### config.mk
export PLATFORM = asap7
export DESIGN_NAME = uart_xcvr_param_flat
export DESIGN_NICKNAME = d
export VERILOG_FILES = /design/src/rtl/uart_pkg.sv /design/src/rtl/uart_xcvr_param_if.sv /design/src/rtl/uart_rx_core.sv /design/src/rtl/uart_xcvr_param.sv /design/src/flat_wrapper.sv
export SDC_FILE = /design/constraint.sdc
export NUM_CORES = 1
export LEC_CHECK = 0
export BUFFER_PORTS_ARGS = -buffer_cell BUFx4_ASAP7_75t_R
export CORE_ASPECT_RATIO = 0.8
export CORE_MARGIN = 1.2
export CORE_UTILIZATION = 25
export CORNER = BC
export DETAILED_ROUTE_END_ITERATION = 8
export PLACE_DENSITY_LB_ADDON = 0.08
export SLEW_MARGIN = 20
export SYNTH_ARGS = -nofsm -noshare
export SYNTH_HDL_FRONTEND = slang
export SYNTH_SLANG_ARGS = --single-unit
### constraint.sdc
# times in ps, capacitances in fF
create_clock -name i_Clock -period 260 [get_ports i_Clock]
set_input_delay 0 -clock i_Clock [delete_from_list [all_inputs] [get_ports i_Clock]]
set_output_delay 0 -clock i_Clock [all_outputs]
set_load 5 [all_outputs]
### src/rtl/uart_pkg.sv
// rtl/uart_pkg.sv - shared FSM state types, parity and frame-length helpers for uart_xcvr_param.
// Optional parity support is selected with the UART_PARITY_EN macro.
package uart_pkg;

    typedef enum logic [2:0] {
        TX_IDLE,
        TX_START,
        TX_DATA,
`ifdef UART_PARITY_EN
        TX_PARITY,
`endif
        TX_STOP
    } tx_state_t;

    typedef enum logic [2:0] {
        RX_IDLE,
        RX_START,
        RX_DATA,
`ifdef UART_PARITY_EN
        RX_PARITY,
`endif
        RX_STOP,
        RX_WAIT_HIGH
    } rx_state_t;

`ifdef UART_PARITY_EN
    localparam int PARITY_BITS = 1;
`else
    localparam int PARITY_BITS = 0;
`endif

    function automatic int frame_clks(input int cpb, input int dbits, input int sbits);
        return (1 + dbits + PARITY_BITS + sbits) * cpb;
    endfunction

    // Payload is zero-extended to 9 bits by the caller; the extra zeros do not change the XOR.
    function automatic logic parity_bit(input logic [8:0] data, input logic odd);
        return odd ? ~^data : ^data;
    endfunction

endpackage

### src/rtl/uart_xcvr_param_if.sv
// rtl/uart_xcvr_param_if.sv - byte-side handshake bundle of uart_xcvr_param (UART_PARITY_EN adds parity error).
interface uart_xcvr_param_if #(
    parameter int DATA_BITS = 8
) ();
    logic                 i_Tx_DV;
    logic [DATA_BITS-1:0] i_Tx_Byte;
    logic                 o_Tx_Active;
    logic                 o_Tx_Done;
    logic                 o_Rx_DV;
    logic [DATA_BITS-1:0] o_Rx_Byte;
    logic                 o_Rx_Frame_Err;
`ifdef UART_PARITY_EN
    logic                 o_Rx_Parity_Err;

    modport master (
        output i_Tx_DV, i_Tx_Byte,
        input  o_Tx_Active, o_Tx_Done, o_Rx_DV, o_Rx_Byte, o_Rx_Frame_Err, o_Rx_Parity_Err
    );
    modport slave (
        input  i_Tx_DV, i_Tx_Byte,
        output o_Tx_Active, o_Tx_Done, o_Rx_DV, o_Rx_Byte, o_Rx_Frame_Err, o_Rx_Parity_Err
    );
`else
    modport master (
        output i_Tx_DV, i_Tx_Byte,
        input  o_Tx_Active, o_Tx_Done, o_Rx_DV, o_Rx_Byte, o_Rx_Frame_Err
    );
    modport slave (
        input  i_Tx_DV, i_Tx_Byte,
        output o_Tx_Active, o_Tx_Done, o_Rx_DV, o_Rx_Byte, o_Rx_Frame_Err
    );
`endif
endinterface

### src/rtl/uart_rx_core.sv
// rtl/uart_rx_core.sv - UART receiver: 2-flop synchroniser, glitch-rejecting start, mid-bit sampling FSM.
// UART_PARITY_EN adds the parity sample state and o_Parity_Err.
module uart_rx_core
    import uart_pkg::*;
#(
    parameter int CLKS_PER_BIT = 87,
    parameter int DATA_BITS    = 8
`ifdef UART_PARITY_EN
    ,
    parameter int PARITY_ODD   = 0
`endif
) (
    input  logic                 i_Clock,
    input  logic                 i_Reset,
    input  logic                 i_Serial,
    output logic                 o_DV,
    output logic [DATA_BITS-1:0] o_Byte,
    output logic                 o_Frame_Err
`ifdef UART_PARITY_EN
    ,
    output logic                 o_Parity_Err
`endif
);
    localparam int CW = $clog2(CLKS_PER_BIT * 2);
    localparam int BW = $clog2(DATA_BITS + 1);
    localparam logic [CW-1:0] C_HALF      = CW'(CLKS_PER_BIT / 2);
    localparam logic [CW-1:0] C_BIT_LAST  = CW'(CLKS_PER_BIT - 1);
    localparam logic [BW-1:0] C_DATA_LAST = BW'(DATA_BITS - 1);

    rx_state_t            r_state;
    logic                 r_sync1;
    logic                 r_sync2;
    logic [CW-1:0]        r_cnt;
    logic [BW-1:0]        r_idx;
    logic [DATA_BITS-1:0] r_shift;
    logic                 r_dv;
    logic [DATA_BITS-1:0] r_byte;
    logic                 r_ferr;
    logic                 w_rx;
`ifdef UART_PARITY_EN
    logic                 r_par_bit;
    logic                 r_perr;
`endif

    assign w_rx = r_sync2;

    always_ff @(posedge i_Clock) begin
        if (i_Reset) begin
            r_sync1   <= 1'b1;
            r_sync2   <= 1'b1;
            r_state   <= RX_IDLE;
            r_cnt     <= '0;
            r_idx     <= '0;
            r_shift   <= '0;
            r_dv      <= 1'b0;
            r_byte    <= '0;
            r_ferr    <= 1'b0;
`ifdef UART_PARITY_EN
            r_par_bit <= 1'b0;
            r_perr    <= 1'b0;
`endif
        end else begin
            r_sync1 <= i_Serial;
            r_sync2 <= r_sync1;
            r_dv    <= 1'b0;
            r_ferr  <= 1'b0;
`ifdef UART_PARITY_EN
            r_perr  <= 1'b0;
`endif
            case (r_state)
                RX_IDLE: begin
                    if (!w_rx) begin
                        r_state <= RX_START;
                        r_cnt   <= '0;
                    end
                end
                // A start that is high again at mid-bit was a glitch.
                RX_START: begin
                    if (r_cnt == C_HALF) begin
                        r_cnt   <= '0;
                        r_idx   <= '0;
                        r_state <= w_rx ? RX_IDLE : RX_DATA;
                    end else begin
                        r_cnt <= r_cnt + CW'(1);
                    end
                end
                RX_DATA: begin
                    if (r_cnt == C_BIT_LAST) begin
                        r_cnt   <= '0;
                        r_shift <= {w_rx, r_shift[DATA_BITS-1:1]};
                        if (r_idx == C_DATA_LAST) begin
`ifdef UART_PARITY_EN
                            r_state <= RX_PARITY;
`else
                            r_state <= RX_STOP;
`endif
                        end else begin
                            r_idx <= r_idx + BW'(1);
                        end
                    end else begin
                        r_cnt <= r_cnt + CW'(1);
                    end
                end
`ifdef UART_PARITY_EN
                RX_PARITY: begin
                    if (r_cnt == C_BIT_LAST) begin
                        r_cnt     <= '0;
                        r_par_bit <= w_rx;
                        r_state   <= RX_STOP;
                    end else begin
                        r_cnt <= r_cnt + CW'(1);
                    end
                end
`endif
                RX_STOP: begin
                    if (r_cnt == C_BIT_LAST) begin
                        r_cnt   <= '0;
                        r_dv    <= 1'b1;
                        r_byte  <= r_shift;
                        r_ferr  <= ~w_rx;
`ifdef UART_PARITY_EN
                        r_perr  <= r_par_bit ^ parity_bit(9'(r_shift), (PARITY_ODD != 0));
`endif
                        // A low stop bit parks in WAIT_HIGH so a held break yields one frame.
                        r_state <= w_rx ? RX_IDLE : RX_WAIT_HIGH;
                    end else begin
                        r_cnt <= r_cnt + CW'(1);
                    end
                end
                RX_WAIT_HIGH: begin
                    if (w_rx) begin
                        r_state <= RX_IDLE;
                    end
                end
                default: r_state <= RX_IDLE;
            endcase
        end
    end

    assign o_DV        = r_dv;
    assign o_Byte      = r_byte;
    assign o_Frame_Err = r_ferr;
`ifdef UART_PARITY_EN
    assign o_Parity_Err = r_perr;
`endif

endmodule

### src/rtl/uart_xcvr_param.sv
// rtl/uart_xcvr_param.sv - parametrised full-duplex UART: TX FSM, loopback mux, receiver instance.
// UART_PARITY_EN inserts and checks a parity bit after the data bits.
module uart_xcvr_param
    import uart_pkg::*;
#(
    parameter int CLKS_PER_BIT = 87,
    parameter int DATA_BITS    = 8,
    parameter int STOP_BITS    = 1,
    parameter int PARITY_ODD   = 0
) (
    input  logic              i_Clock,
    input  logic              i_Reset,
    input  logic              i_Rx_Serial,
    input  logic              i_Loopback,
    output logic              o_Tx_Serial,
    uart_xcvr_param_if.slave  bus
);
    localparam int CW = $clog2(CLKS_PER_BIT * 2);
    localparam int BW = $clog2(DATA_BITS + 1);
    localparam logic [CW-1:0] C_BIT_LAST  = CW'(CLKS_PER_BIT - 1);
    localparam logic [CW-1:0] C_STOP_LAST = CW'(STOP_BITS * CLKS_PER_BIT - 1);
    localparam logic [BW-1:0] C_DATA_LAST = BW'(DATA_BITS - 1);

    if (CLKS_PER_BIT < 4 || DATA_BITS < 5 || DATA_BITS > 9 ||
        (STOP_BITS != 1 && STOP_BITS != 2) || (PARITY_ODD != 0 && PARITY_ODD != 1)) begin : g_bad_params
        $error("uart_xcvr_param: illegal parameter combination");
    end

    tx_state_t            r_tx_state;
    logic [CW-1:0]        r_tx_cnt;
    logic [BW-1:0]        r_tx_idx;
    logic [DATA_BITS-1:0] r_tx_shift;
    logic                 r_tx_serial;
    logic                 r_tx_active;
    logic                 r_tx_done;
    logic                 w_rx_src;
`ifdef UART_PARITY_EN
    logic                 r_tx_par;
`endif

    always_ff @(posedge i_Clock) begin
        if (i_Reset) begin
            r_tx_state  <= TX_IDLE;
            r_tx_cnt    <= '0;
            r_tx_idx    <= '0;
            r_tx_shift  <= '0;
            r_tx_serial <= 1'b1;
            r_tx_active <= 1'b0;
            r_tx_done   <= 1'b0;
`ifdef UART_PARITY_EN
            r_tx_par    <= 1'b0;
`endif
        end else begin
            r_tx_done <= 1'b0;
            case (r_tx_state)
                TX_IDLE: begin
                    if (bus.i_Tx_DV) begin
                        r_tx_state  <= TX_START;
                        r_tx_shift  <= bus.i_Tx_Byte;
                        r_tx_cnt    <= '0;
                        r_tx_idx    <= '0;
                        r_tx_serial <= 1'b0;
                        r_tx_active <= 1'b1;
`ifdef UART_PARITY_EN
                        r_tx_par    <= parity_bit(9'(bus.i_Tx_Byte), (PARITY_ODD != 0));
`endif
                    end
                end
                TX_START: begin
                    if (r_tx_cnt == C_BIT_LAST) begin
                        r_tx_cnt    <= '0;
                        r_tx_state  <= TX_DATA;
                        r_tx_serial <= r_tx_shift[0];
                    end else begin
                        r_tx_cnt <= r_tx_cnt + CW'(1);
                    end
                end
                // The shift register always presents the bit after the one on the wire at [1].
                TX_DATA: begin
                    if (r_tx_cnt == C_BIT_LAST) begin
                        r_tx_cnt <= '0;
                        if (r_tx_idx == C_DATA_LAST) begin
`ifdef UART_PARITY_EN
                            r_tx_state  <= TX_PARITY;
                            r_tx_serial <= r_tx_par;
`else
                            r_tx_state  <= TX_STOP;
                            r_tx_serial <= 1'b1;
`endif
                        end else begin
                            r_tx_idx    <= r_tx_idx + BW'(1);
                            r_tx_shift  <= r_tx_shift >> 1;
                            r_tx_serial <= r_tx_shift[1];
                        end
                    end else begin
                        r_tx_cnt <= r_tx_cnt + CW'(1);
                    end
                end
`ifdef UART_PARITY_EN
                TX_PARITY: begin
                    if (r_tx_cnt == C_BIT_LAST) begin
                        r_tx_cnt    <= '0;
                        r_tx_state  <= TX_STOP;
                        r_tx_serial <= 1'b1;
                    end else begin
                        r_tx_cnt <= r_tx_cnt + CW'(1);
                    end
                end
`endif
                TX_STOP: begin
                    if (r_tx_cnt == C_STOP_LAST) begin
                        r_tx_cnt    <= '0;
                        r_tx_state  <= TX_IDLE;
                        r_tx_active <= 1'b0;
                        r_tx_done   <= 1'b1;
                        r_tx_serial <= 1'b1;
                    end else begin
                        r_tx_cnt <= r_tx_cnt + CW'(1);
                    end
                end
                default: r_tx_state <= TX_IDLE;
            endcase
        end
    end

    assign o_Tx_Serial     = r_tx_serial;
    assign bus.o_Tx_Active = r_tx_active;
    assign bus.o_Tx_Done   = r_tx_done;
    assign w_rx_src        = i_Loopback ? r_tx_serial : i_Rx_Serial;

    uart_rx_core #(
        .CLKS_PER_BIT (CLKS_PER_BIT),
        .DATA_BITS    (DATA_BITS)
`ifdef UART_PARITY_EN
        ,
        .PARITY_ODD   (PARITY_ODD)
`endif
    ) u_rx_core (
        .i_Clock      (i_Clock),
        .i_Reset      (i_Reset),
        .i_Serial     (w_rx_src),
        .o_DV         (bus.o_Rx_DV),
        .o_Byte       (bus.o_Rx_Byte),
        .o_Frame_Err  (bus.o_Rx_Frame_Err)
`ifdef UART_PARITY_EN
        ,
        .o_Parity_Err (bus.o_Rx_Parity_Err)
`endif
    );

endmodule

### src/flat_wrapper.sv
// flat-port wrapper written by rule: the top's interface ports become plain ports
module uart_xcvr_param_flat import uart_pkg::*;
#(
    parameter int CLKS_PER_BIT = 87,
    parameter int DATA_BITS    = 8,
    parameter int STOP_BITS    = 1,
    parameter int PARITY_ODD   = 0
)
  (i_Clock, i_Reset, i_Rx_Serial, i_Loopback, o_Tx_Serial, bus_i_Tx_DV, bus_i_Tx_Byte, bus_o_Tx_Active, bus_o_Tx_Done, bus_o_Rx_DV, bus_o_Rx_Byte, bus_o_Rx_Frame_Err);
  uart_xcvr_param_if #(.DATA_BITS(DATA_BITS)) bus_i ();
  input  logic i_Clock;
  input  logic i_Reset;
  input  logic i_Rx_Serial;
  input  logic i_Loopback;
  output logic o_Tx_Serial;
  input wire logic [$bits(bus_i.i_Tx_DV)-1:0] bus_i_Tx_DV;
  input wire logic [$bits(bus_i.i_Tx_Byte)-1:0] bus_i_Tx_Byte;
  output wire logic [$bits(bus_i.o_Tx_Active)-1:0] bus_o_Tx_Active;
  output wire logic [$bits(bus_i.o_Tx_Done)-1:0] bus_o_Tx_Done;
  output wire logic [$bits(bus_i.o_Rx_DV)-1:0] bus_o_Rx_DV;
  output wire logic [$bits(bus_i.o_Rx_Byte)-1:0] bus_o_Rx_Byte;
  output wire logic [$bits(bus_i.o_Rx_Frame_Err)-1:0] bus_o_Rx_Frame_Err;
  assign bus_i.i_Tx_DV = bus_i_Tx_DV;
  assign bus_i.i_Tx_Byte = bus_i_Tx_Byte;
  assign bus_o_Tx_Active = bus_i.o_Tx_Active;
  assign bus_o_Tx_Done = bus_i.o_Tx_Done;
  assign bus_o_Rx_DV = bus_i.o_Rx_DV;
  assign bus_o_Rx_Byte = bus_i.o_Rx_Byte;
  assign bus_o_Rx_Frame_Err = bus_i.o_Rx_Frame_Err;
  uart_xcvr_param #(.CLKS_PER_BIT(CLKS_PER_BIT), .DATA_BITS(DATA_BITS), .STOP_BITS(STOP_BITS), .PARITY_ODD(PARITY_ODD)) u_core (.i_Clock(i_Clock), .i_Reset(i_Reset), .i_Rx_Serial(i_Rx_Serial), .i_Loopback(i_Loopback), .o_Tx_Serial(o_Tx_Serial), .bus(bus_i));
endmodule
==> qor_table.md, run 1 <==
| Stage | Item | Reported |
|:---|:---|:---|
| sta | Setup repair after global routing missed its margin | false |
| routing | Detailed Routing Iterations Pass 1 | 4 |
| sta | Setup violations, final | 0 |
| routing | Via count | 2,822 |
| finish | Count of inserted antenna diode cells | 0 |
| power | Final Power | 0.000849 W |
| placed design | Routability Congestion | 0.493 |
| routing | Avg WL per Cell | 1.67 microns |
| global route | Global-route wire length before repair | 1270 microns |
| worst setup path | Maximum single-stage delay on the critical path | 57 ps |
| power | Reg power frac | 0.456 |
| cts | Later-pin clock latency in the skew report | 46 ps |
| global route | Largest net degree at the start of global routing | 23 |
| routing | Antenna viol nets, final | 0 |
| die | Number of top-level design ports | 26 |
| job | Total of max-cap violations | 0 |
| sta | Maximum clock rate | 4.36 GHz |
| cts | TritonCTS clock tree | built |
| routing | M2 wire length | 368 microns |
| synthesis | Post-synthesis net count | 337 |
| synthesis | Count of state elements after synthesis | 60 |
| power | Power density over the cells | 16,800 nW/um^2 |
| cts | Number of buffers added by the clock tree synthesis step | 9 |
| routing | Total length of routed wires | 773 microns |
| synthesis | Number of warnings issued by yosys | 1 |
| power | Internal power summed over all cells | 0.000606 W |
| power | Leakage power | 31.1 nW |
| synthesis | Post-synthesis cell area | 42.9 sq um |
| power | Combinational group share of total power | 0.202 |
| sta | Number of max-slew violations in the final report | 0 |
| cts | CTS Buffer Depth | 2 |
| worst setup path | Cell Chain, Critical Path | INVx2, OR4x1, OR5x1, AO221x1, OR5x1, AOI21x1 |
| run status | Status | complete, no violations |
| placed design | Instance area after placement | 46.8 sq um |
| routing | Total length of routed M4 wires | 60 microns |
| routing | M3 Wirelength | 310 microns |
| synthesis | Adder and majority gate portion of the synthesized area | 0 |
| finish | Area Growth Syn to Fin | 17.6% |
| synthesis | Mean instance size in the synthesized netlist | 0.132 sq um |
| routing | Average vias per placed instance | 6.10 |
| finish | Number of nets in the final layout | 387 |
| synthesis | Post-Synthesis Cells | 324 |
| worst setup path | Cell with the most instances on the worst path | OR5x1_ASAP7_75t_R |
| global route | Via count of the first global-routing pass | 2,566 |
| cts | Setup fix buffers added after clock tree synthesis | 0 |
| sta | Max Clock Skew | 2.54 ps |
| synthesis | Share of synthesized area occupied by flip-flops and latches | 0.408 |
| die | # rows | 42 |
| sta | Post-layout minimum cycle time | 229 ps |
| worst setup path | Library cell contributing the largest single delay on the critical path | OR5x1_ASAP7_75t_R |
| power | Worst IR drop on VDD | 4.68 mV |
| finish | Post-route cell area | 50.4 sq um |
| global route | Total routing resource utilization after global routing | 0.0422 |
| sta | Hold violation total from the final report | 0 |
| power | Clk network pwr share | 0.342 |
| global route | Remaining Overflow, GRT | 0 |
| routing | DRC violation count after routing | 0 |
| sta | Final Cycle Share | 0.882 |
| synthesis | Synth Flop Type | DFFHQNx1_ASAP7_75t_R |
| worst setup path | Worst endpoint required time | 295 ps |
| cts | # resized after CTS | 0 |
| sta | Final total negative setup slack | 0 ps |
| routing | Drt initial violations | 48 |
| finish | Fin cells | 463 |
| die | Vert. Die Dim | 14.1 microns |
| synthesis | Xor/xnor share of the synthesized area | 0.0303 |
| cts | Register clock-pin slew on the reported worst setup and hold paths | 16 ps |
| die | Core area | 165 sq um |
| synthesis | Combinational family with the most area after synthesis | simple AND/OR/NAND/NOR gates |
| cts | Clock sink total | 60 |
| worst setup path | Startpoint types | flop |
| worst setup path | Capturing element type of the critical path | flop |
| min path | Hold Path Class | primary input to flop |
| synthesis | Synthesized-area fraction occupied by ao, oa, aoi and oai cells | 0.216 |
| placed design | Total of buffers placed on input and output ports | 25 |
| cts | Library cell used as clock root buffer | BUFx4_ASAP7_75t_R |
| cts | H-tree levels | 3 |
| power | Switching share of power | 0.287 |
| die | Width of the chip | 17.0 microns |
| die | Initial core utilization | 0.259 |
| synthesis | Post-synth ARST share | 0 |
| finish | Ratio of cells with drive above 1 in the final layout | 0.377 |
| synthesis | Basic-gate share of the synthesized area counting and, or, nand and nor cells | 0.267 |
| sta | Max transition margin | 0.783 |
| placed design | Detailed placement HPWL | 518 microns |
| power | Switching power of the nets | 0.000243 W |
| sta | Measured slew at the worst slew-check pin | 69.3 ps |
| placed design | Placed Cells incl. Taps | 422 |
| worst setup path | Worst path arrival time | 265 ps |
| worst setup path | Critical path type | flop to flop |
| synthesis | Count of different cell masters after synthesis | 38 |
| die | Floorplan die area | 241 sq um |
| worst setup path | Critical Path Fanout Max | 9 |
[Yosys cell counts, types with 2 or more instances]
master	count	share of area
AOI21x1_ASAP7_75t_R	8	0.022
OA211x2_ASAP7_75t_R	28	0.076
XNOR2x2_ASAP7_75t_R	2	0.0075
BUFx3_ASAP7_75t_R	5	0.010
XOR2x2_ASAP7_75t_R	5	0.019
NAND2x1_ASAP7_75t_R	36	0.073
OR2x2_ASAP7_75t_R	2	0.0041
NOR2x1_ASAP7_75t_R	16	0.033
OAI21x1_ASAP7_75t_R	5	0.014
OR2x4_ASAP7_75t_R	3	0.0082
AND2x2_ASAP7_75t_R	15	0.031
BUFx6f_ASAP7_75t_R	4	0.014
AND3x1_ASAP7_75t_R	13	0.027
INVx1_ASAP7_75t_R	38	0.039
BUFx2_ASAP7_75t_R	8	0.014
AOI211x1_ASAP7_75t_R	10	0.041
OR5x1_ASAP7_75t_R	4	0.011
OR4x1_ASAP7_75t_R	9	0.021
AND4x1_ASAP7_75t_R	3	0.0071
OR3x1_ASAP7_75t_R	13	0.027
DFFHQNx1_ASAP7_75t_R	60	0.41
OA21x2_ASAP7_75t_R	7	0.017
AO21x1_ASAP7_75t_R	13	0.027
NOR3x1_ASAP7_75t_R	2	0.0075
INVx2_ASAP7_75t_R	2	0.0027
[registers in the layout, summed over array words and instances (netlist names), 3 cells and up]
register	cells
u_core.u_rx_core.r_cnt	8
u_core.u_rx_core.r_state	3
u_core.r_tx_idx	4
u_core.u_rx_core.o_Byte	8
u_core.r_tx_cnt	8
u_core.u_rx_core.r_idx	4
u_core.u_rx_core.r_shift	8
u_core.r_tx_shift	8
[power groups by stage]
stage | combinational, W | sequential, W | clock (W)
floorplan | 0.000158 | 0.000393 | 0
global placement | 0.000165 | 0.000400 | 0
detailed placement | 0.000163 | 0.000400 | 0
CTS | 0.000173 | 0.000387 | 0.000299
global route | 0.000181 | 0.000388 | 0.000309
finish | 0.000172 | 0.000387 | 0.000291
[final timing paths]
path              cells past startpoint  slack (ps)                                      to                              startpoint
hold reg to reg                       1          31     u_core.u_rx_core.r_sync2$_SDFF_PP1_     u_core.u_rx_core.r_sync1$_SDFF_PP1_
hold / removal                        5           4       u_core.r_tx_state[1]$_SDFFE_PP0P_                                 i_Reset
setup reg to reg                      6          31  u_core.u_rx_core.r_idx[2]$_SDFFE_PP0P_  u_core.u_rx_core.r_cnt[5]$_SDFFE_PP0P_
setup / recovery                      6          31  u_core.u_rx_core.r_idx[2]$_SDFFE_PP0P_  u_core.u_rx_core.r_cnt[5]$_SDFFE_PP0P_
[through the flow]
| stage | worst slack [ps] | hold WS (ps) | util |
|---|---|---|---|
| final | 30.7 | 3.72 | 0.305 |
| after global routing | 25.1 | 1.91 | 0.305 |
| after CTS | 31.8 | 2.73 | 0.305 |
| after detailed placement | 31.4 | 27.4 | 0.283 |
| after global placement | 34.0 | 27.6 | 0.283 |
| after floorplan | 47.4 | 4.05 | - |
[final cells by class]
| type | instances | area [sq um] |
|---|---|---|
| flip-flops and latches | 60 | 17.5 |
| clock buffers | 13 | 1.57 |
| well taps | 84 | 2.45 |
| multi-input cells | 207 | 22.0 |
| clock inverters | 3 | 0.219 |
| fillers | 778 | 115 |
| repair buffers | 56 | 4.90 |
| inverters | 40 | 1.78 |
[cells by family after synthesis]
family,after synthesis
simple gates,122
compound gates,77
flops,60
buf+inv,57
xor+xnor,8
[layer usage]
| metal | GRT usage | up-vias | part of all wire |
|---|---|---|---|
| M1 | - | 1211 | - |
| M2 | 0.102 | 1492 | 0.48 |
| M3 | 0.0676 | 99 | 0.40 |
| M4 | 0.0216 | 20 | 0.078 |
| M5 | 0.0184 | 0 | 0.043 |
| M6 | 0 | 0 | 0 |
| M7 | 0 | - | 0 |
[worst max-delay path: cells and delay by family (launching register included)]
kind | cells | cell delay (ps)
compound gates | 2 | 43
buf+inv | 1 | 8
flops | 1 | 51
simple gates | 3 | 115
[repair_timing]
item                                   4_1_cts  5_1_grt
hold buffers                                25        0
endpoints found under the hold margin       23        0
setup endpoints to repair                    0        0
[layout by cell type (no fill, tap or decap), types with 3 or more instances in the layout]
cell,Yosys,layout
DFFHQNx1_ASAP7_75t_R,60,60
INVx1_ASAP7_75t_R,38,38
NAND2x1_ASAP7_75t_R,36,36
BUFx4_ASAP7_75t_R,0,34
OA211x2_ASAP7_75t_R,28,28
BUFx2_ASAP7_75t_R,8,28
NOR2x1_ASAP7_75t_R,16,16
AND2x2_ASAP7_75t_R,15,15
OR3x1_ASAP7_75t_R,13,13
AND3x1_ASAP7_75t_R,13,13
AO21x1_ASAP7_75t_R,13,13
AOI211x1_ASAP7_75t_R,10,10
OR4x1_ASAP7_75t_R,9,9
AOI21x1_ASAP7_75t_R,8,8
OA21x2_ASAP7_75t_R,7,7
BUFx3_ASAP7_75t_R,5,6
OAI21x1_ASAP7_75t_R,5,5
XOR2x2_ASAP7_75t_R,5,5
OR5x1_ASAP7_75t_R,4,4
OR2x4_ASAP7_75t_R,3,3
AND4x1_ASAP7_75t_R,3,3
INVx3_ASAP7_75t_R,0,3
(Power assumes the default switching activity.)
==> run 2: changes to the inputs <==
==> constraint.sdc (replaced) <==
# times in ps, capacitances in fF
create_clock -name i_Clock -period 280 [get_ports i_Clock]
set_input_delay 0 -clock i_Clock [delete_from_list [all_inputs] [get_ports i_Clock]]
set_output_delay 0 -clock i_Clock [all_outputs]
set_load 5 [all_outputs]
==> qor_table.md, run 2 (synthesis gave the netlist of run 1 again) <==
| Stage | Item | Reported |
|:---|:---|:---|
| run status | Status | complete, no violations |
| worst setup path | Worst R2R Setup Slack | 49 ps |
| finish | Fin cells | 459 |
| power | Power density over the cells | 16,200 nW/um^2 |
| worst setup path | First element of the critical path | u_core.u_rx_core.r_cnt[4]$_SDFFE_PP0P_ |
| die | Floorplan die area | 241 sq um |
| sta | Maximum clock rate | 4.33 GHz |
| sta | Setup violations, final | 0 |
| power | Worst IR drop on VDD | 3.17 mV |
| global route | Total routing resource utilization after global routing | 0.0419 |
| finish | Most frequent standard cell in the layout excluding fill and tap cells | DFFHQNx1_ASAP7_75t_R |
| global route | Remaining Overflow, GRT | 0 |
| die | Number of top-level design ports | 26 |
| cts | H-tree levels | 3 |
| routing | DRC violation count after routing | 0 |
| routing | M2 wire length | 378 microns |
| placed design | Total of buffers placed on input and output ports | 25 |
| worst setup path | Worst path arrival time | 265 ps |
| cts | TritonCTS clock tree | built |
| routing | Antenna viol nets, final | 0 |
| worst setup path | Worst R2R Start | u_core.u_rx_core.r_cnt[4]$_SDFFE_PP0P_ |
| die | Width of the chip | 17.0 microns |
| min path | Start point of the worst hold path | i_Reset |
| min path | Hold Path Class | primary input to flop |
| power | Leakage power | 30.8 nW |
| routing | M3 Wirelength | 315 microns |
| routing | Drt initial violations | 51 |
| finish | Most frequent cells in the layout | 60 x DFFHQNx1_ASAP7_75t_R, 38 x INVx1_ASAP7_75t_R, 36 x NAND2x1_ASAP7_75t_R |
| worst setup path | Critical Path Fanout Max | 9 |
| global route | Global-route wire length before repair | 1250 microns |
| global route | Via count of the first global-routing pass | 2,658 |
| min path | Worst hold path endpoint | u_core.r_tx_state[1]$_SDFFE_PP0P_ |
| job | Total of max-cap violations | 0 |
| worst setup path | Reg2reg path depth | 5 |
| die | # rows | 42 |
| cts | Register clock-pin slew on the reported worst setup and hold paths | 16 ps |
| finish | Number of nets in the final layout | 383 |
| placed design | Routability Congestion | 0.492 |
| sta | Hold violation total from the final report | 0 |
| worst setup path | Library cell contributing the largest single delay on the critical path | OR5x1_ASAP7_75t_R |
| placed design | Detailed placement HPWL | 519 microns |
| finish | Count of inserted antenna diode cells | 0 |
| sta | Number of max-slew violations in the final report | 0 |
| routing | Average vias per placed instance | 6.11 |
| worst setup path | Startpoint types | flop |
| power | Final Power | 0.000813 W |
| cts | CTS Buffer Depth | 2 |
| routing | Total length of routed M4 wires | 45 microns |
| cts | Later-pin clock latency in the skew report | 47 ps |
| min path | Hold-critical path depth | 5 |
| global route | Largest net degree at the start of global routing | 24 |
| worst setup path | Reg-to-reg critical path endpoint | u_core.u_rx_core.r_idx[2]$_SDFFE_PP0P_ |
| placed design | Placed Cells incl. Taps | 418 |
| die | Core area | 165 sq um |
| routing | Total length of routed wires | 769 microns |
| worst setup path | Worst endpoint required time | 314 ps |
| cts | Library cell used as clock root buffer | BUFx4_ASAP7_75t_R |
| sta | Measured slew at the worst slew-check pin | 114 ps |
| routing | Detailed Routing Iterations Pass 1 | 3 |
| worst setup path | Maximum single-stage delay on the critical path | 57 ps |
| sta | Setup repair after global routing missed its margin | false |
| worst setup path | Cell with the most instances on the worst path | OR5x1_ASAP7_75t_R |
| cts | Number of buffers added by the clock tree synthesis step | 9 |
| sta | Final Cycle Share | 0.825 |
| worst setup path | Critical path type | flop to flop |
| sta | Max Clock Skew | 2.75 ps |
| routing | Avg WL per Cell | 1.68 microns |
| routing | Via count | 2,804 |
| sta | Final total negative setup slack | 0 ps |
| sta | Max transition margin | 0.645 |
| sta | Post-layout minimum cycle time | 231 ps |
| cts | Clock sink total | 60 |
| worst setup path | Cell Chain, Critical Path | OR4x1, OR5x1, AO221x1, OR5x1, AOI21x1 |
| die | Initial core utilization | 0.259 |
| worst setup path | Capturing element type of the critical path | flop |
| die | Vert. Die Dim | 14.1 microns |
| finish | Ratio of cells with drive above 1 in the final layout | 0.371 |
| finish | Area Growth Syn to Fin | 17.2% |
| cts | # resized after CTS | 0 |
==> run 2: cell count changes in the layout (fill, tap and decap cells not counted) <==
| cell | before | now |
|---|---|---|
| BUFx12_ASAP7_75t_R | 0 | 1 |
| BUFx2_ASAP7_75t_R | 28 | 27 |
| BUFx3_ASAP7_75t_R | 6 | 2 |
| BUFx4f_ASAP7_75t_R | 0 | 1 |
| INVx3_ASAP7_75t_R | 3 | 2 |
==> run 2: repair_timing <==
item	CTS	global route
endpoints found under the hold margin	22	0
hold buffers	25	0
setup buffers	0	0
==> run 2: power breakdown <==
part / internal [W] / total, W / switching, W
Clock: 0.000169 / 0.000294 / 0.000125
Combinational: 0.0000765 / 0.000160 / 0.0000830
Sequential: 0.000343 / 0.000360 / 0.0000173
Total: 0.000588 / 0.000813 / 0.000225
==> run 2: how the worst max path moves through the flow <==
| stage | to | cells after the start | slack (ps) |
|---|---|---|---|
| floorplan | u_core.u_rx_core.r_shift[5]$_SDFFE_PP0P_ | 7 | 67 |
| CTS | u_core.u_rx_core.r_idx[2]$_SDFFE_PP0P_ | 5 | 49 |
| detailed placement | u_core.u_rx_core.r_state[2]$_SDFFE_PP0P_ | 5 | 50 |
| finish | u_core.u_rx_core.r_idx[2]$_SDFFE_PP0P_ | 5 | 49 |
| global placement | u_core.u_rx_core.r_state[2]$_SDFFE_PP0P_ | 5 | 54 |
| global route | u_core.u_rx_core.r_idx[2]$_SDFFE_PP0P_ | 6 | 42 |
==> run 2: metal layers <==
| layer | GRT usage | vias to the layer above | share of wire |
|---|---|---|---|
| M1 | - | 1203 | - |
| M2 | 0.101 | 1501 | 0.49 |
| M3 | 0.0677 | 76 | 0.41 |
| M4 | 0.0210 | 24 | 0.059 |
| M5 | 0.0181 | 0 | 0.039 |
| M6 | 0 | 0 | 0 |
| M7 | 0 | - | 0 |
==> run 2: through the flow <==
stage	hold WS [ps]	util	instance area, sq um	worst slack (ps)
detailed placement	27.7	0.281	46.5	49.8
CTS	2.64	0.304	50.3	49.2
floorplan	4.05	-	42.9	67.4
global placement	27.6	0.281	46.5	54.2
global route	2.05	0.304	50.3	42.1
finish	3.86	0.304	50.3	49.0
==> run 2: worst max-delay path: cells and delay by family (launching register included) <==
| kind | cells | cell delay, ps |
|---|---|---|
| and+or+nand+nor | 3 | 122 |
| AOI/OAI and AO/OA | 2 | 43 |
| DFF | 1 | 52 |
==> run 2: area by class of cell <==
cell class              instances  area (sq um)
clock buffers                  14          1.85
clock inverters                 2         0.146
fillers                       759           115
inverters                      40          1.78
multi-input cells             207          22.0
flip-flops and latches         60          17.5
well taps                      84          2.45
repair buffers                 52          4.55
==> run 3: changes to the inputs <==
==> constraint.sdc (replaced) <==
# times in ps, capacitances in fF
create_clock -name i_Clock -period 240 [get_ports i_Clock]
set_input_delay 0 -clock i_Clock [delete_from_list [all_inputs] [get_ports i_Clock]]
set_output_delay 0 -clock i_Clock [all_outputs]
set_load 5 [all_outputs]
==> qor_table.md, run 3 (synthesis gave the netlist of run 1 again) <==
| Stage | Item | Reported |
|:---|:---|:---|
| routing | Average vias per placed instance | 6.14 |
| routing | M3 Wirelength | 321 microns |
| job | Total of max-cap violations | 0 |
| sta | Worst hold slack after final layout | 5.15 ps |
| die | Width of the chip | 17.0 microns |
| sta | Max transition margin | 0.790 |
| worst setup path | Critical path type | flop to flop |
| cts | Clock sink total | 60 |
| sta | Setup repair after global routing missed its margin | false |
| finish | Most frequent standard cell in the layout excluding fill and tap cells | DFFHQNx1_ASAP7_75t_R |
| sta | Hold violation total from the final report | 0 |
| die | Vert. Die Dim | 14.1 microns |
| routing | Detailed Routing Iterations Pass 1 | 3 |
| worst setup path | Cell with the most instances on the worst path | OR5x1_ASAP7_75t_R |
| global route | Remaining Overflow, GRT | 0 |
| finish | Number of nets in the final layout | 396 |
| die | Core area | 165 sq um |
| worst setup path | Maximum single-stage delay on the critical path | 57 ps |
| power | Switching power of the nets | 0.000267 W |
| die | # rows | 42 |
| power | Power density over the cells | 19,200 nW/um^2 |
| global route | Total routing resource utilization after global routing | 0.0426 |
| finish | Multi-input gate area | 22.0 sq um |
| sta | Max Clock Skew | 2.81 ps |
| sta | Measured slew at the worst slew-check pin | 67.3 ps |
| worst setup path | Capturing element type of the critical path | flop |
| finish | Final core utilization | 0.312 |
| routing | Total length of routed wires | 795 microns |
| finish | Number of fill cells in the layout | 761 |
| power | Leakage power | 32.7 nW |
| worst setup path | Critical Path Fanout Max | 9 |
| routing | Avg WL per Cell | 1.69 microns |
| cts | H-tree levels | 3 |
| die | Number of top-level design ports | 26 |
| min path | Hold Path Class | primary input to flop |
| cts | Setup fix buffers added after clock tree synthesis | 0 |
| finish | Count of inserted antenna diode cells | 0 |
| cts | # resized after CTS | 0 |
| cts | TritonCTS clock tree | built |
| sta | Number of max-slew violations in the final report | 0 |
| finish | Most frequent cells in the layout | 60 x DFFHQNx1_ASAP7_75t_R, 38 x INVx1_ASAP7_75t_R, 36 x NAND2x1_ASAP7_75t_R |
| cts | Register clock-pin slew on the reported worst setup and hold paths | 16 ps |
| finish | Flip-flop and latch area | 17.5 sq um |
| power | Worst IR drop on VDD | 3.97 mV |
| routing | Drt initial violations | 58 |
| finish | Ratio of cells with drive above 1 in the final layout | 0.390 |
| run status | Status | complete, no violations |
| cts | CTS Buffer Depth | 2 |
| placed design | Total of buffers placed on input and output ports | 25 |
| worst setup path | Worst path arrival time | 259 ps |
| routing | Via count | 2,891 |
| sta | Post-layout minimum cycle time | 225 ps |
| routing | Total length of routed M4 wires | 44 microns |
| global route | Via count of the first global-routing pass | 2,679 |
| worst setup path | Startpoint types | flop |
| die | Floorplan die area | 241 sq um |
| routing | M2 wire length | 399 microns |
| power | Clk network pwr share | 0.371 |
| worst setup path | Worst R2R Setup Slack | 15 ps |
| worst setup path | Number of buffer and inverter stages on the critical path | 1 |
| routing | DRC violation count after routing | 0 |
| cts | Total of hold buffers inserted after clock tree synthesis | 25 |
| cts | Later-pin clock latency in the skew report | 46 ps |
| placed design | Routability Congestion | 0.508 |
| sta | Final Cycle Share | 0.939 |
| global route | Global-route wire length before repair | 1280 microns |
| die | Initial core utilization | 0.259 |
| placed design | Placed Cells incl. Taps | 431 |
| power | Combinational group share of total power | 0.212 |
| power | Reg power frac | 0.417 |
| sta | Maximum clock rate | 4.44 GHz |
| finish | Fin cells | 471 |
| worst setup path | Worst endpoint required time | 273 ps |
| finish | Area Growth Syn to Fin | 20.2% |
| sta | Final total negative setup slack | 0 ps |
| sta | Setup violations, final | 0 |
| power | Internal power summed over all cells | 0.000720 W |
| global route | Largest net degree at the start of global routing | 24 |
| routing | Antenna viol nets, final | 0 |
| placed design | Detailed placement HPWL | 541 microns |
| cts | Library cell used as clock root buffer | BUFx4_ASAP7_75t_R |
| worst setup path | Cell type group with the largest total delay on the critical path | simple AND/OR/NAND/NOR gates |
| worst setup path | Cell Chain, Critical Path | INVx2, OR4x1, OR5x1, AO221x1, OR5x1, AOI21x1 |
| cts | Number of buffers added by the clock tree synthesis step | 9 |
| worst setup path | Library cell contributing the largest single delay on the critical path | OR5x1_ASAP7_75t_R |
| power | Switching share of power | 0.271 |
-- run 3: metal layers --
metal / vias up / GRT usage / share of wire
M7: - / 0 / 0
M6: 0 / 0 / 0
M5: 0 / 0.0186 / 0.039
M4: 22 / 0.0175 / 0.055
M3: 73 / 0.0685 / 0.40
M2: 1569 / 0.107 / 0.50
M1: 1227 / - / -
-- run 3: final timing paths --
kind	start	to	cells past startpoint
setup / recovery	u_core.u_rx_core.r_cnt[7]$_SDFFE_PP0P_	u_core.u_rx_core.r_idx[2]$_SDFFE_PP0P_	6
hold / removal	i_Reset	u_core.bus.o_Tx_Done$_SDFF_PP0_	5
setup reg to reg	u_core.u_rx_core.r_cnt[7]$_SDFFE_PP0P_	u_core.u_rx_core.r_idx[2]$_SDFFE_PP0P_	6
hold reg to reg	u_core.u_rx_core.r_sync1$_SDFF_PP1_	u_core.u_rx_core.r_sync2$_SDFF_PP1_	1
-- run 3: through the flow --
stage | setup WS (ps) | cell area (sq um) | total power [W]
floorplan | 27.4 | 42.9 | 0.000597
global placement | 20.4 | 47.6 | 0.000627
detailed placement | 18.6 | 47.6 | 0.000626
CTS | 14.3 | 51.5 | 0.000998
global route | 8.34 | 51.5 | 0.00102
finish | 14.5 | 51.5 | 0.000987
-- run 3: power by group through the flow --
stage | clock (W) | combinational (W) | sequential (W)
2_1_floorplan | 0 | 0.000171 | 0.000426
3_3_place_gp | 0 | 0.000202 | 0.000425
3_5_place_dp | 0 | 0.000202 | 0.000425
4_1_cts | 0.000374 | 0.000212 | 0.000412
5_1_grt | 0.000386 | 0.000221 | 0.000412
6_report | 0.000366 | 0.000209 | 0.000412
-- run 3: cell type report --
type,count,area share
clock buffers,14,0.0390
clock inverters,1,0.00198
repair buffers,65,0.110
multi-input cells,207,0.427
inverters,40,0.0345
flip-flops and latches,60,0.340
well taps,84,0.0475
-- run 3: worst min-delay path, stage by stage --
cell and delay [ps]:
BUFx2_ASAP7_75t_R 10, BUFx2_ASAP7_75t_R 12, BUFx4_ASAP7_75t_R 21, OR3x1_ASAP7_75t_R 13, INVx1_ASAP7_75t_R 6
